==> src/rtl/ifetch_queue.sv <==
`timescale 1ns/1ps
// Instruction fetch queue: fetches words over a req/ack port, predecodes them and buffers
// {pc, inst, type, format} in a DEPTH-entry FIFO. Define IFQ_BYPASS_EN for empty-FIFO bypass.
module ifetch_queue #(
  parameter int                ADDR_W   = 32,
  parameter int                DEPTH    = 4,
  parameter logic [ADDR_W-1:0] RESET_PC = '0
) (
  input  logic                         clk,
  input  logic                         rst,
  output logic                         mem_req,
  output logic [ADDR_W-3:0]            mem_addr_I,
  input  logic                         mem_ack,
  input  logic [31:0]                  mem_rdata_I,
  input  logic                         redirect_valid,
  input  logic [ADDR_W-1:0]            redirect_pc,
  output logic                         out_valid,
  input  logic                         out_ready,
  output logic [ADDR_W-1:0]            out_pc,
  output logic [31:0]                  out_inst,
  output logic [22:0]                  out_type,
  output logic [4:0]                   out_format,
  output logic [$clog2(DEPTH+1)-1:0]   occupancy
);
  // Handshakes: a memory request completes on the cycle mem_req && mem_ack; the address is
  // held while mem_req=1. The head entry transfers on the cycle out_valid && out_ready.
  localparam int PW = $clog2(DEPTH);
  localparam int CW = $clog2(DEPTH+1);

  typedef enum logic [1:0] {IDLE, REQ, DROP} state_t;

  state_t            state;
  logic [ADDR_W-1:0] pc_q;
  logic [ADDR_W-1:0] pc_next;
  logic [PW-1:0]     rd_ptr, wr_ptr;
  logic [CW-1:0]     count, count_next;
  logic              fifo_empty, ack_live, bypass, push, pop;
  logic [6:0]        op;
  logic [2:0]        f3;
  logic              f7_nz;
  logic [22:0]       dec_type;
  logic [4:0]        dec_fmt;
  logic              unused_pc_lsbs;

  logic [ADDR_W-1:0] pc_mem   [DEPTH];
  logic [31:0]       inst_mem [DEPTH];
  logic [22:0]       type_mem [DEPTH];
  logic [4:0]        fmt_mem  [DEPTH];

  assign unused_pc_lsbs = ^redirect_pc[1:0];

  always_comb begin
    op       = mem_rdata_I[6:0];
    f3       = mem_rdata_I[14:12];
    f7_nz    = |mem_rdata_I[31:25];
    dec_type = '0;
    dec_fmt  = '0;
    case (op)
      7'h6f: begin dec_fmt = 5'b00001; dec_type[22] = 1'b1; end
      7'h63: begin
        dec_fmt = 5'b00010;
        if (f3 == 3'd0) dec_type[20] = 1'b1;
        else            dec_type[19] = 1'b1;
      end
      7'h23: begin dec_fmt = 5'b00100; dec_type[17] = 1'b1; end
      7'h33: begin
        dec_fmt = 5'b10000;
        case (f3)
          3'd0: if (f7_nz) dec_type[7] = 1'b1; else dec_type[8] = 1'b1;
          3'd1: dec_type[6] = 1'b1;
          3'd2: dec_type[5] = 1'b1;
          3'd4: dec_type[4] = 1'b1;
          3'd5: if (f7_nz) dec_type[2] = 1'b1; else dec_type[3] = 1'b1;
          3'd6: dec_type[1] = 1'b1;
          3'd7: dec_type[0] = 1'b1;
          default: ;
        endcase
      end
      default: begin
        dec_fmt = 5'b01000;
        if (op == 7'h67)      dec_type[21] = 1'b1;
        else if (op == 7'h03) dec_type[18] = 1'b1;
        else begin
          case (f3)
            3'd0: dec_type[16] = 1'b1;
            3'd1: dec_type[11] = 1'b1;
            3'd2: dec_type[15] = 1'b1;
            3'd4: dec_type[14] = 1'b1;
            3'd5: if (f7_nz) dec_type[9] = 1'b1; else dec_type[10] = 1'b1;
            3'd6: dec_type[13] = 1'b1;
            3'd7: dec_type[12] = 1'b1;
            default: ;
          endcase
        end
      end
    endcase
  end

  assign fifo_empty = (count == '0);
  assign ack_live   = (state == REQ) && mem_ack && !redirect_valid;
`ifdef IFQ_BYPASS_EN
  assign bypass     = fifo_empty && ack_live;
`else
  assign bypass     = 1'b0;
`endif
  // A bypassed word taken by the consumer in the same cycle never occupies a slot.
  assign push       = ack_live && !(bypass && out_ready);
  assign pop        = !redirect_valid && !fifo_empty && out_ready;
  assign count_next = count + CW'(push) - CW'(pop);
  assign pc_next    = pc_q + ADDR_W'(4);
  assign occupancy  = count;

  always_comb begin
    out_valid  = 1'b0;
    out_pc     = '0;
    out_inst   = '0;
    out_type   = '0;
    out_format = '0;
    if (!fifo_empty) begin
      out_valid  = 1'b1;
      out_pc     = pc_mem[rd_ptr];
      out_inst   = inst_mem[rd_ptr];
      out_type   = type_mem[rd_ptr];
      out_format = fmt_mem[rd_ptr];
    end else if (bypass) begin
      out_valid  = 1'b1;
      out_pc     = pc_q;
      out_inst   = mem_rdata_I;
      out_type   = dec_type;
      out_format = dec_fmt;
    end
  end

  always_ff @(posedge clk) begin
    if (rst) begin
      state      <= IDLE;
      pc_q       <= RESET_PC;
      mem_req    <= 1'b0;
      mem_addr_I <= RESET_PC[ADDR_W-1:2];
    end else if (redirect_valid) begin
      pc_q    <= {redirect_pc[ADDR_W-1:2], 2'b00};
      mem_req <= 1'b1;
      // An unanswered request keeps its address; its data is thrown away in DROP.
      if (state != IDLE && !mem_ack) begin
        state <= DROP;
      end else begin
        state      <= REQ;
        mem_addr_I <= redirect_pc[ADDR_W-1:2];
      end
    end else begin
      case (state)
        IDLE: if (count < CW'(DEPTH)) begin
          state      <= REQ;
          mem_req    <= 1'b1;
          mem_addr_I <= pc_q[ADDR_W-1:2];
        end
        REQ: if (mem_ack) begin
          pc_q <= pc_next;
          if (count_next < CW'(DEPTH)) begin
            mem_addr_I <= pc_next[ADDR_W-1:2];
          end else begin
            state   <= IDLE;
            mem_req <= 1'b0;
          end
        end
        DROP: if (mem_ack) begin
          state      <= REQ;
          mem_addr_I <= pc_q[ADDR_W-1:2];
        end
        default: begin
          state   <= IDLE;
          mem_req <= 1'b0;
        end
      endcase
    end
  end

  always_ff @(posedge clk) begin
    if (rst || redirect_valid) begin
      rd_ptr <= '0;
      wr_ptr <= '0;
      count  <= '0;
    end else begin
      if (push) wr_ptr <= wr_ptr + PW'(1);
      if (pop)  rd_ptr <= rd_ptr + PW'(1);
      count <= count_next;
    end
  end

  always_ff @(posedge clk) begin
    if (push) begin
      pc_mem[wr_ptr]   <= pc_q;
      inst_mem[wr_ptr] <= mem_rdata_I;
      type_mem[wr_ptr] <= dec_type;
      fmt_mem[wr_ptr]  <= dec_fmt;
    end
  end
endmodule

==> config.mk <==
export PLATFORM = ihp-sg13g2
export DESIGN_NAME = ifetch_queue
export DESIGN_NICKNAME = d
export VERILOG_FILES = /design/src/rtl/ifetch_queue.sv
export SDC_FILE = /design/constraint.sdc
export NUM_CORES = 1
export LEC_CHECK = 0
export ABC_CLOCK_PERIOD_IN_PS = 1370
export BUFFER_PORTS_ARGS = -buffer_cell sg13g2_buf_2
export CORE_ASPECT_RATIO = 0.7
export CORE_MARGIN = 22
export CORE_UTILIZATION = 45
export DETAILED_ROUTE_END_ITERATION = 6
export PLACE_DENSITY = 0.78
export SETUP_SLACK_MARGIN = 0.4
export SLEW_MARGIN = 40
export SYNTH_ARGS = -nofsm -noshare
export SYNTH_HDL_FRONTEND = slang
export SYNTH_SLANG_ARGS = --single-unit
==> constraint.sdc <==
create_clock -name clk -period 1.37 [get_ports clk]
set_input_delay 0 -clock clk [delete_from_list [all_inputs] [get_ports clk]]
set_output_delay 0 -clock clk [all_outputs]
set_load 0.02 [all_outputs]
==> results of run 1 <==
==> state kept, by name, indices dropped and copies added (netlist names), named ones only <==
register,cells
wr_ptr,2
mem_req,1
pc_mem,120
occupancy,3
type_mem,91
state,2
rd_ptr,2
mem_addr_I,30
fmt_mem,13
pc_q,30
inst_mem,128
==> power by group through the flow <==
stage / Sequential (uW) / Clock (uW) / Combinational (uW)
2_1_floorplan: 18000 / 0 / 1530
3_3_place_gp: 18000 / 0 / 1980
3_5_place_dp: 18000 / 0 / 2020
4_1_cts: 17900 / 10600 / 2360
5_1_grt: 18000 / 11100 / 2690
6_report: 17900 / 10600 / 2530
==> worst min-delay path, delay by kind of cell <==
family / cells / cell delay [ns]
buffers and inverters: 3 / 0.12
AOI/OAI and AO/OA: 2 / 0.20
==> stage by stage <==
stage | utilization [%] | instance area, um^2 | TNS (ns)
6_report | 63.9 | 53800 | -7.55
5_1_grt | 63.9 | 53800 | -37.00
4_1_cts | 62.3 | 52500 | -0.0342
3_5_place_dp | 52.6 | 44200 | -9.85
3_3_place_gp | 52.6 | 44200 | -4.06
2_1_floorplan | - | 41900 | 0
==> repair_timing <==
| item | in CTS | in global routing |
|---|---|---|
| hold buffers | 58 | 0 |
| setup endpoints to repair | 514 | 514 |
| pin swaps | 59 | 19 |
| setup buffers | 58 | 33 |
| endpoints found under the hold margin | 147 | 0 |
| resized for setup | 351 | 128 |
==> cells in the mapped netlist (all sizes together) <==
| master | n |
|---|---|
| o21ai | 188 |
| or3 | 6 |
| mux4 | 88 |
| or2 | 4 |
| xnor2 | 35 |
| a21oi | 49 |
| nand2 | 217 |
| or4 | 5 |
| xor2 | 15 |
| nor2 | 47 |
| nor3 | 26 |
| nand3b | 10 |
| and2 | 14 |
| nand3 | 66 |
| and3 | 5 |
| tielo | 1 |
| nand2b | 24 |
| mux2 | 207 |
| tiehi | 1 |
| nor4 | 12 |
| buf | 215 |
| nor2b | 95 |
| a21o | 11 |
| a22oi | 4 |
| a221oi | 1 |
| dfrbpq | 424 |
| inv | 27 |
| nand4 | 22 |
==> per-layer routing <==
layer   track usage [%]  up-vias  part of all wire (%)
Metal1                -     8133                     -
Metal2             23.5     7585                    54
Metal3             15.4      389                    43
Metal4            0.156        2                   2.7
Metal5                0        -                 0.014
==> layout by cell type (no fill, tap or decap), types with 5 or more instances in the layout <==
cell type / count
a21o_1: 11
a21oi_1: 37
a21oi_2: 12
and2_1: 13
and3_1: 5
buf_1: 150
buf_16: 160
buf_2: 179
buf_4: 23
buf_8: 130
dfrbpq_1: 418
dfrbpq_2: 6
dlygate4sd3_1: 58
inv_1: 25
mux2_1: 207
mux4_1: 88
nand2_1: 185
nand2_2: 32
nand2b_1: 23
nand3_1: 66
nand3b_1: 10
nand4_1: 22
nor2_1: 39
nor2_2: 8
nor2b_1: 45
nor2b_2: 50
nor3_1: 15
nor3_2: 11
nor4_1: 6
nor4_2: 6
o21ai_1: 188
or3_1: 6
or4_1: 5
tiehi: 424
xnor2_1: 35
xor2_1: 15
==> area by class of cell <==
type	instances	area, um^2	share of cell area, %
multi-input combinational	1151	15400	28.7
timing repair buffer	635	11400	21.1
clock buffer	65	2950	5.48
sequential	424	20800	38.6
tie	426	3090	5.75
inverter	27	154	0.287
==> kinds of logic after synthesis <==
family | Yosys count
DFF | 424
AOI/OAI and AO/OA | 253
buffers and inverters | 242
other | 2
and+or+nand+nor | 553
xor gates and xnor gates | 50
muxes | 295
==> worst paths after layout <==
path	depth (start not counted)	startpoint	slack, ns	to
max	9	state[1]$_SDFFE_PP0P_	-0.12	mem_addr_I[2]$_SDFFE_PP0P_
min	5	redirect_pc[17]	0.07	pc_q[17]$_SDFFE_PP0P_
max reg2reg	9	state[1]$_SDFFE_PP0P_	-0.12	mem_addr_I[2]$_SDFFE_PP0P_
min reg2reg	2	type_mem[2][6]$_DFFE_PP_	0.28	type_mem[2][6]$_DFFE_PP_
==> out/results.ini, run 1 <==
[routing]
avgViaCountPerCell = 5.91
drt_iter0_drc = 884
postRouteAntennaNets = 0
totalWireLength_um = 86400
detail_route.wl_per_cell_um = 31.7
route.vias.total = 16100
drcViolationCount = 0
dr.pass1.iters = 4
metal2_length_um = 46700
wl_metal3_um = 37300
metal4_length_um = 2330

[timing]
finalHoldViolations = 0
period_needed_ns = 1.49
finalCritPeriodShare_pct = 109
finClkSkew_ns = 0.00964
drv_fanout = 0
worstMarginPinSlew_ns = 0.359
hold_slack_ns = 0.0666
slew_viol_final = 0
rsz0062_at_grt = true
setup_viol = 229
max_freq_ghz = 0.669
relSlewSlack_pct = 85.7
setup_slack_ns = -0.124

[power]
p_comb_share_pct = 8.1
irDropWorstVdd_uv = 13200
power_uw = 31100
p_leak_uw = 2.46
powerDensity_nw_per_um2 = 577
p_seq_share_pct = 57.7
p_int_uw = 26000
sw_frac_of_total_pct = 16.3
p_clk_share_pct = 34.1
switching_power_uw = 5060

[critical_path]
cp_data_arrival_time_ns = 1.65
cp_cell_sequence = buf_2 -> or2_1 -> o21ai_1 -> a221oi_1 -> buf_2 -> nand2_2 -> buf_8 -> or3_1 -> a21oi_2
cp_common_cell = buf_2
critical-path-max-stage-delay_ns = 0.19
cpMaxStageDelayCell = dfrbpq_2
cp_max_fo = 7
critical_path_class = reg2reg
path_buf_inv = 3
startpoint_type = register
end_kind = register
worst-endpoint-required_ns = 1.53
critical-path-top-delay-family = buffers and inverters

[placed_design]
dpl.hpwl_um = 62100
dp_cells = 2514
finalWeightedCongestion = 0.492
dpl_worst_slack_ns = -0.145
portBuffers = 191

[floorplan]
rows = 64
die_w_um = 392
io_pins = 196
dieArea_um2 = 113000
initial_core_util_pct = 45.4
coreArea_um2 = 84200
num_tap_cells = 0
die_y_um = 288

[logic_synthesis]
synth-seq-cells = 424
ys_warn_count = 1
yosys.area_share.simple_pct = 12.4
yosysTopAreaCellShare_pct = 54.3
seq_area_frac_synth_pct = 54.3
synthDominantAreaCellType = dfrbpq_1
avgSynthCellArea_um2 = 21.0
synthCells = 1819
synth.mux.area_fraction_pct = 18.6
synth_comb_area_leader = multiplexers
synth_compound_area_share_pct = 6.24
yosysUniqueCellTypes = 38
syn_area_um2 = 38200
synthTopCellsByArea = dfrbpq_1 54%, mux2_1 9.8%, mux4_1 8.8%
synth_xor_area_share_pct = 1.90

[clocking]
cts.htree.levels = 3
cts.sinks = 424
cts_tree = built
path_clk_slew_ns = 0.03
cts.path.max_buffers = 3
clk_latency_ns = 0.29
ctsRootBufferMaster = buf_16
cts_made_buffers = 62

[finish]
num-fill-cells = 3597
instances_no_fill = 2728
drive_gt1_share_pct = 22.8
num_antenna_cells = 0
area_growth_pct = 40.6
layout.nets = 2796

[grt]
antenna_found_initial = 0
grt_pass1_vias = 17000
grt_pass1_wl_um = 127000
overflow = 0
gr-usage-all-layers_pct = 9.56
grt_max_degree = 9

[flow_run]
drv_cap = 0

[worst_hold_path]
hp-class = in2reg

[status]
violations = setup timing
status = finished, violations left

Note: power is estimated with default switching activity, not from simulation.
==> run 2, diff against run 1 <==
--- a/config.mk
+++ b/config.mk
@@ -9,9 +9,9 @@
 export BUFFER_PORTS_ARGS = -buffer_cell sg13g2_buf_2
 export CORE_ASPECT_RATIO = 0.7
 export CORE_MARGIN = 22
-export CORE_UTILIZATION = 45
+export CORE_UTILIZATION = 54
 export DETAILED_ROUTE_END_ITERATION = 6
-export PLACE_DENSITY = 0.78
+export PLACE_DENSITY = 0.9
 export SETUP_SLACK_MARGIN = 0.4
 export SLEW_MARGIN = 40
 export SYNTH_ARGS = -nofsm -noshare
==> out/results.ini, run 2 (synthesis gave the netlist of run 1 again) <==
[critical_path]
worst-endpoint-required_ns = 1.52  ; about the same
cp_cell_sequence = nand4_1 -> buf_4 -> buf_1 -> nor4_1 -> buf_2 -> a21o_1 -> a21oi_1 -> or3_1 -> a21oi_2
ff2ff_setup_slack_ns = -0.36  ; -0.24 ns
timing.rr.start = pc_q[4]$_SDFFE_PP0P_
critical-path-top-delay-family = simple AND/OR/NAND/NOR gates
cp_max_fo = 8  ; +1
startpoint_type = register
path_depth = 9  ; unchanged
critical_path_class = reg2reg
r2r_cells = 9  ; unchanged
cpMaxStageDelayCell = buf_2
path_buf_inv = 3  ; unchanged
end_kind = register
r2r_end = mem_addr_I[10]$_SDFFE_PP0P_
cp_data_arrival_time_ns = 1.88  ; +0.23 ns
critical-path-max-stage-delay_ns = 0.23  ; +0.04 ns

[placed_design]
placed_area_um2 = 43700  ; -1.3%
portBuffers = 191  ; unchanged
finalWeightedCongestion = 0.532  ; +8.1%
dpl.hpwl_um = 61900  ; -0.36%

[clocking]
cts.path.max_buffers = 3  ; unchanged
path_clk_slew_ns = 0.03  ; about the same
clk_latency_ns = 0.29  ; about the same
cts.htree.levels = 3  ; unchanged
cts.sinks = 424  ; unchanged
ctsRootBufferMaster = buf_16
cts_made_buffers = 62  ; unchanged
cts_tree = built

[grt]
overflow = 0  ; unchanged
grt_max_degree = 9  ; unchanged
grt_pass1_wl_um = 151000  ; +19%
grt_pass1_vias = 18400  ; +8.4%
antenna_found_initial = 0  ; unchanged
gr-usage-all-layers_pct = 13.5  ; +3.9 points

[finish]
largest_register_ffs = 128  ; unchanged
drive_gt1_share_pct = 28.1  ; +5.3 points
design_area_um2 = 56800  ; +5.7%
num_antenna_cells = 0  ; unchanged
num-fill-cells = 1752  ; -51%
top_regs = inst_mem (128), pc_mem (120), type_mem (91)
final_cell_mix = 424 x tiehi, 410 x dfrbpq_1, 212 x buf_16
area_growth_pct = 48.6
final_common_cell = tiehi
layout.nets = 2840  ; +1.6%
regMostFlops = inst_mem

[routing]
wl_metal3_um = 48600  ; +30%
postRouteAntennaNets = 0  ; unchanged
metal4_length_um = 16300  ; +600%
totalWireLength_um = 125000  ; +45%
avgViaCountPerCell = 7.26  ; +23%
dr.max_layer_used = Metal5
dr.pass1.iters = 5  ; +1
metal2_length_um = 60000  ; +28%
drcViolationCount = 0  ; unchanged
route.vias.total = 20100  ; +25%
detail_route.wl_per_cell_um = 45.2  ; +43%
drt_iter0_drc = 2016  ; +130%

[timing]
setup_slack_ns = -0.361  ; -0.237 ns
worstMarginPinSlew_ns = 0.545  ; +0.186 ns
slew_viol_final = 0  ; unchanged
rsz0062_at_grt = true
period_needed_ns = 1.73  ; +0.237 ns
setup_viol = 411  ; +79%
finalCritPeriodShare_pct = 126  ; +17 points
max_freq_ghz = 0.578  ; -14%
relSlewSlack_pct = 78.3  ; -7.4 points
drv_fanout = 0  ; unchanged
finalHoldViolations = 0  ; unchanged
finClkSkew_ns = 0.0136  ; +0.00401 ns
hold_slack_ns = 0.0370  ; -0.0296 ns

[floorplan]
io_pins = 196  ; unchanged
coreArea_um2 = 69700  ; -17%
dieArea_um2 = 96600  ; -15%
die_w_um = 362  ; -7.7%
initial_core_util_pct = 54.9  ; +9.5 points
die_y_um = 267  ; -7.4%
rows = 58  ; -9.4%
num_tap_cells = 0  ; unchanged

[worst_hold_path]
min_from = out_ready
min_path_cells = 4  ; -1
holdPathEnd = occupancy[2]$_SDFF_PP0_
hp-class = in2reg

[flow_run]
drv_cap = 0  ; unchanged

[power]
powerDensity_nw_per_um2 = 562  ; -2.7%
p_leak_uw = 1.55  ; -37%
irDropWorstVdd_uv = 24400  ; +85%

[status]
status = finished, violations left
violations = setup timing

run 2: cell types whose count changed in the layout (fill, tap and decap cells not counted), moves of 7 or more:
cell	change
buf_1	-14
buf_16	+52
buf_2	-16
buf_4	-7
buf_8	+26
dfrbpq_1	-8
dfrbpq_2	+8
nand2_1	-57
nand2_2	+57
nor2b_1	-24
nor2b_2	+24
run 2: worst max-delay path by stage:
stage	from	endpoint	slack (ns)
after global routing	state[1]$_SDFFE_PP0P_	mem_addr_I[15]$_SDFFE_PP0P_	-0.40
after detailed placement	state[1]$_SDFFE_PP0P_	wr_ptr[1]$_SDFFE_PP0P_	-0.18
after CTS	state[1]$_SDFFE_PP0P_	pc_mem[0][13]$_DFFE_PP_	-0.05
after global placement	state[1]$_SDFFE_PP0P_	pc_q[10]$_SDFFE_PP0P_	-0.17
after floorplan	state[1]$_SDFFE_PP0P_	mem_addr_I[0]$_SDFFE_PP0P_	0.007
final	pc_q[4]$_SDFFE_PP0P_	mem_addr_I[10]$_SDFFE_PP0P_	-0.36
run 2: what timing repair did:
action,4_1_cts,5_1_grt
pin swaps,82,62
hold buffers,61,0
gates cloned,0,0
resized for setup,534,314
endpoints found under the hold margin,163,0
setup buffers,85,62
setup endpoints to repair,514,514
run 2: final cells by class:
cell class | count | area (um^2) | share of cell area [%]
Tie cell | 426 | 3090 | 5.44
Timing Repair Buffer | 679 | 14000 | 24.7
Multi-Input combinational cell | 1151 | 15800 | 27.8
Inverter | 27 | 165 | 0.291
Sequential cell | 424 | 20800 | 36.6
Clock buffer | 65 | 2950 | 5.19
run 2: through the flow:
| stage | std cells | setup TNS, ns | power (uW) | worst slack, ns | utilization (%) |
|---|---|---|---|---|---|
| finish | 2772 | -69.45 | 31900 | -0.361 | 81.6 |
| global route | 2772 | -82.30 | 32400 | -0.396 | 81.6 |
| CTS | 2710 | -2.76 | 30900 | -0.0479 | 76.8 |
| detailed placement | 2499 | -7.53 | 20000 | -0.180 | 62.7 |
| global placement | 2495 | -3.98 | 19900 | -0.173 | 62.6 |
| floorplan | 2243 | 0 | 19500 | 0.00698 | - |
run 2: per-layer routing:
layer	track usage, %	vias up
Metal3	19.8	1954
Metal4	1.02	95
Metal2	34.6	9860
Metal5	0	-
Metal1	-	8226
run 2: power by group:
part	switching, uW	internal [uW]	total (uW)
sequential	360	17700	18000
clock	4110	6900	11000
combinational	1370	1540	2910
run 2: tightest hold or removal path, delay by kind of cell:
family	cells	cell delay (ns)
buf+inv	1	0.07
simple gates	2	0.13
compound gates	1	0.09
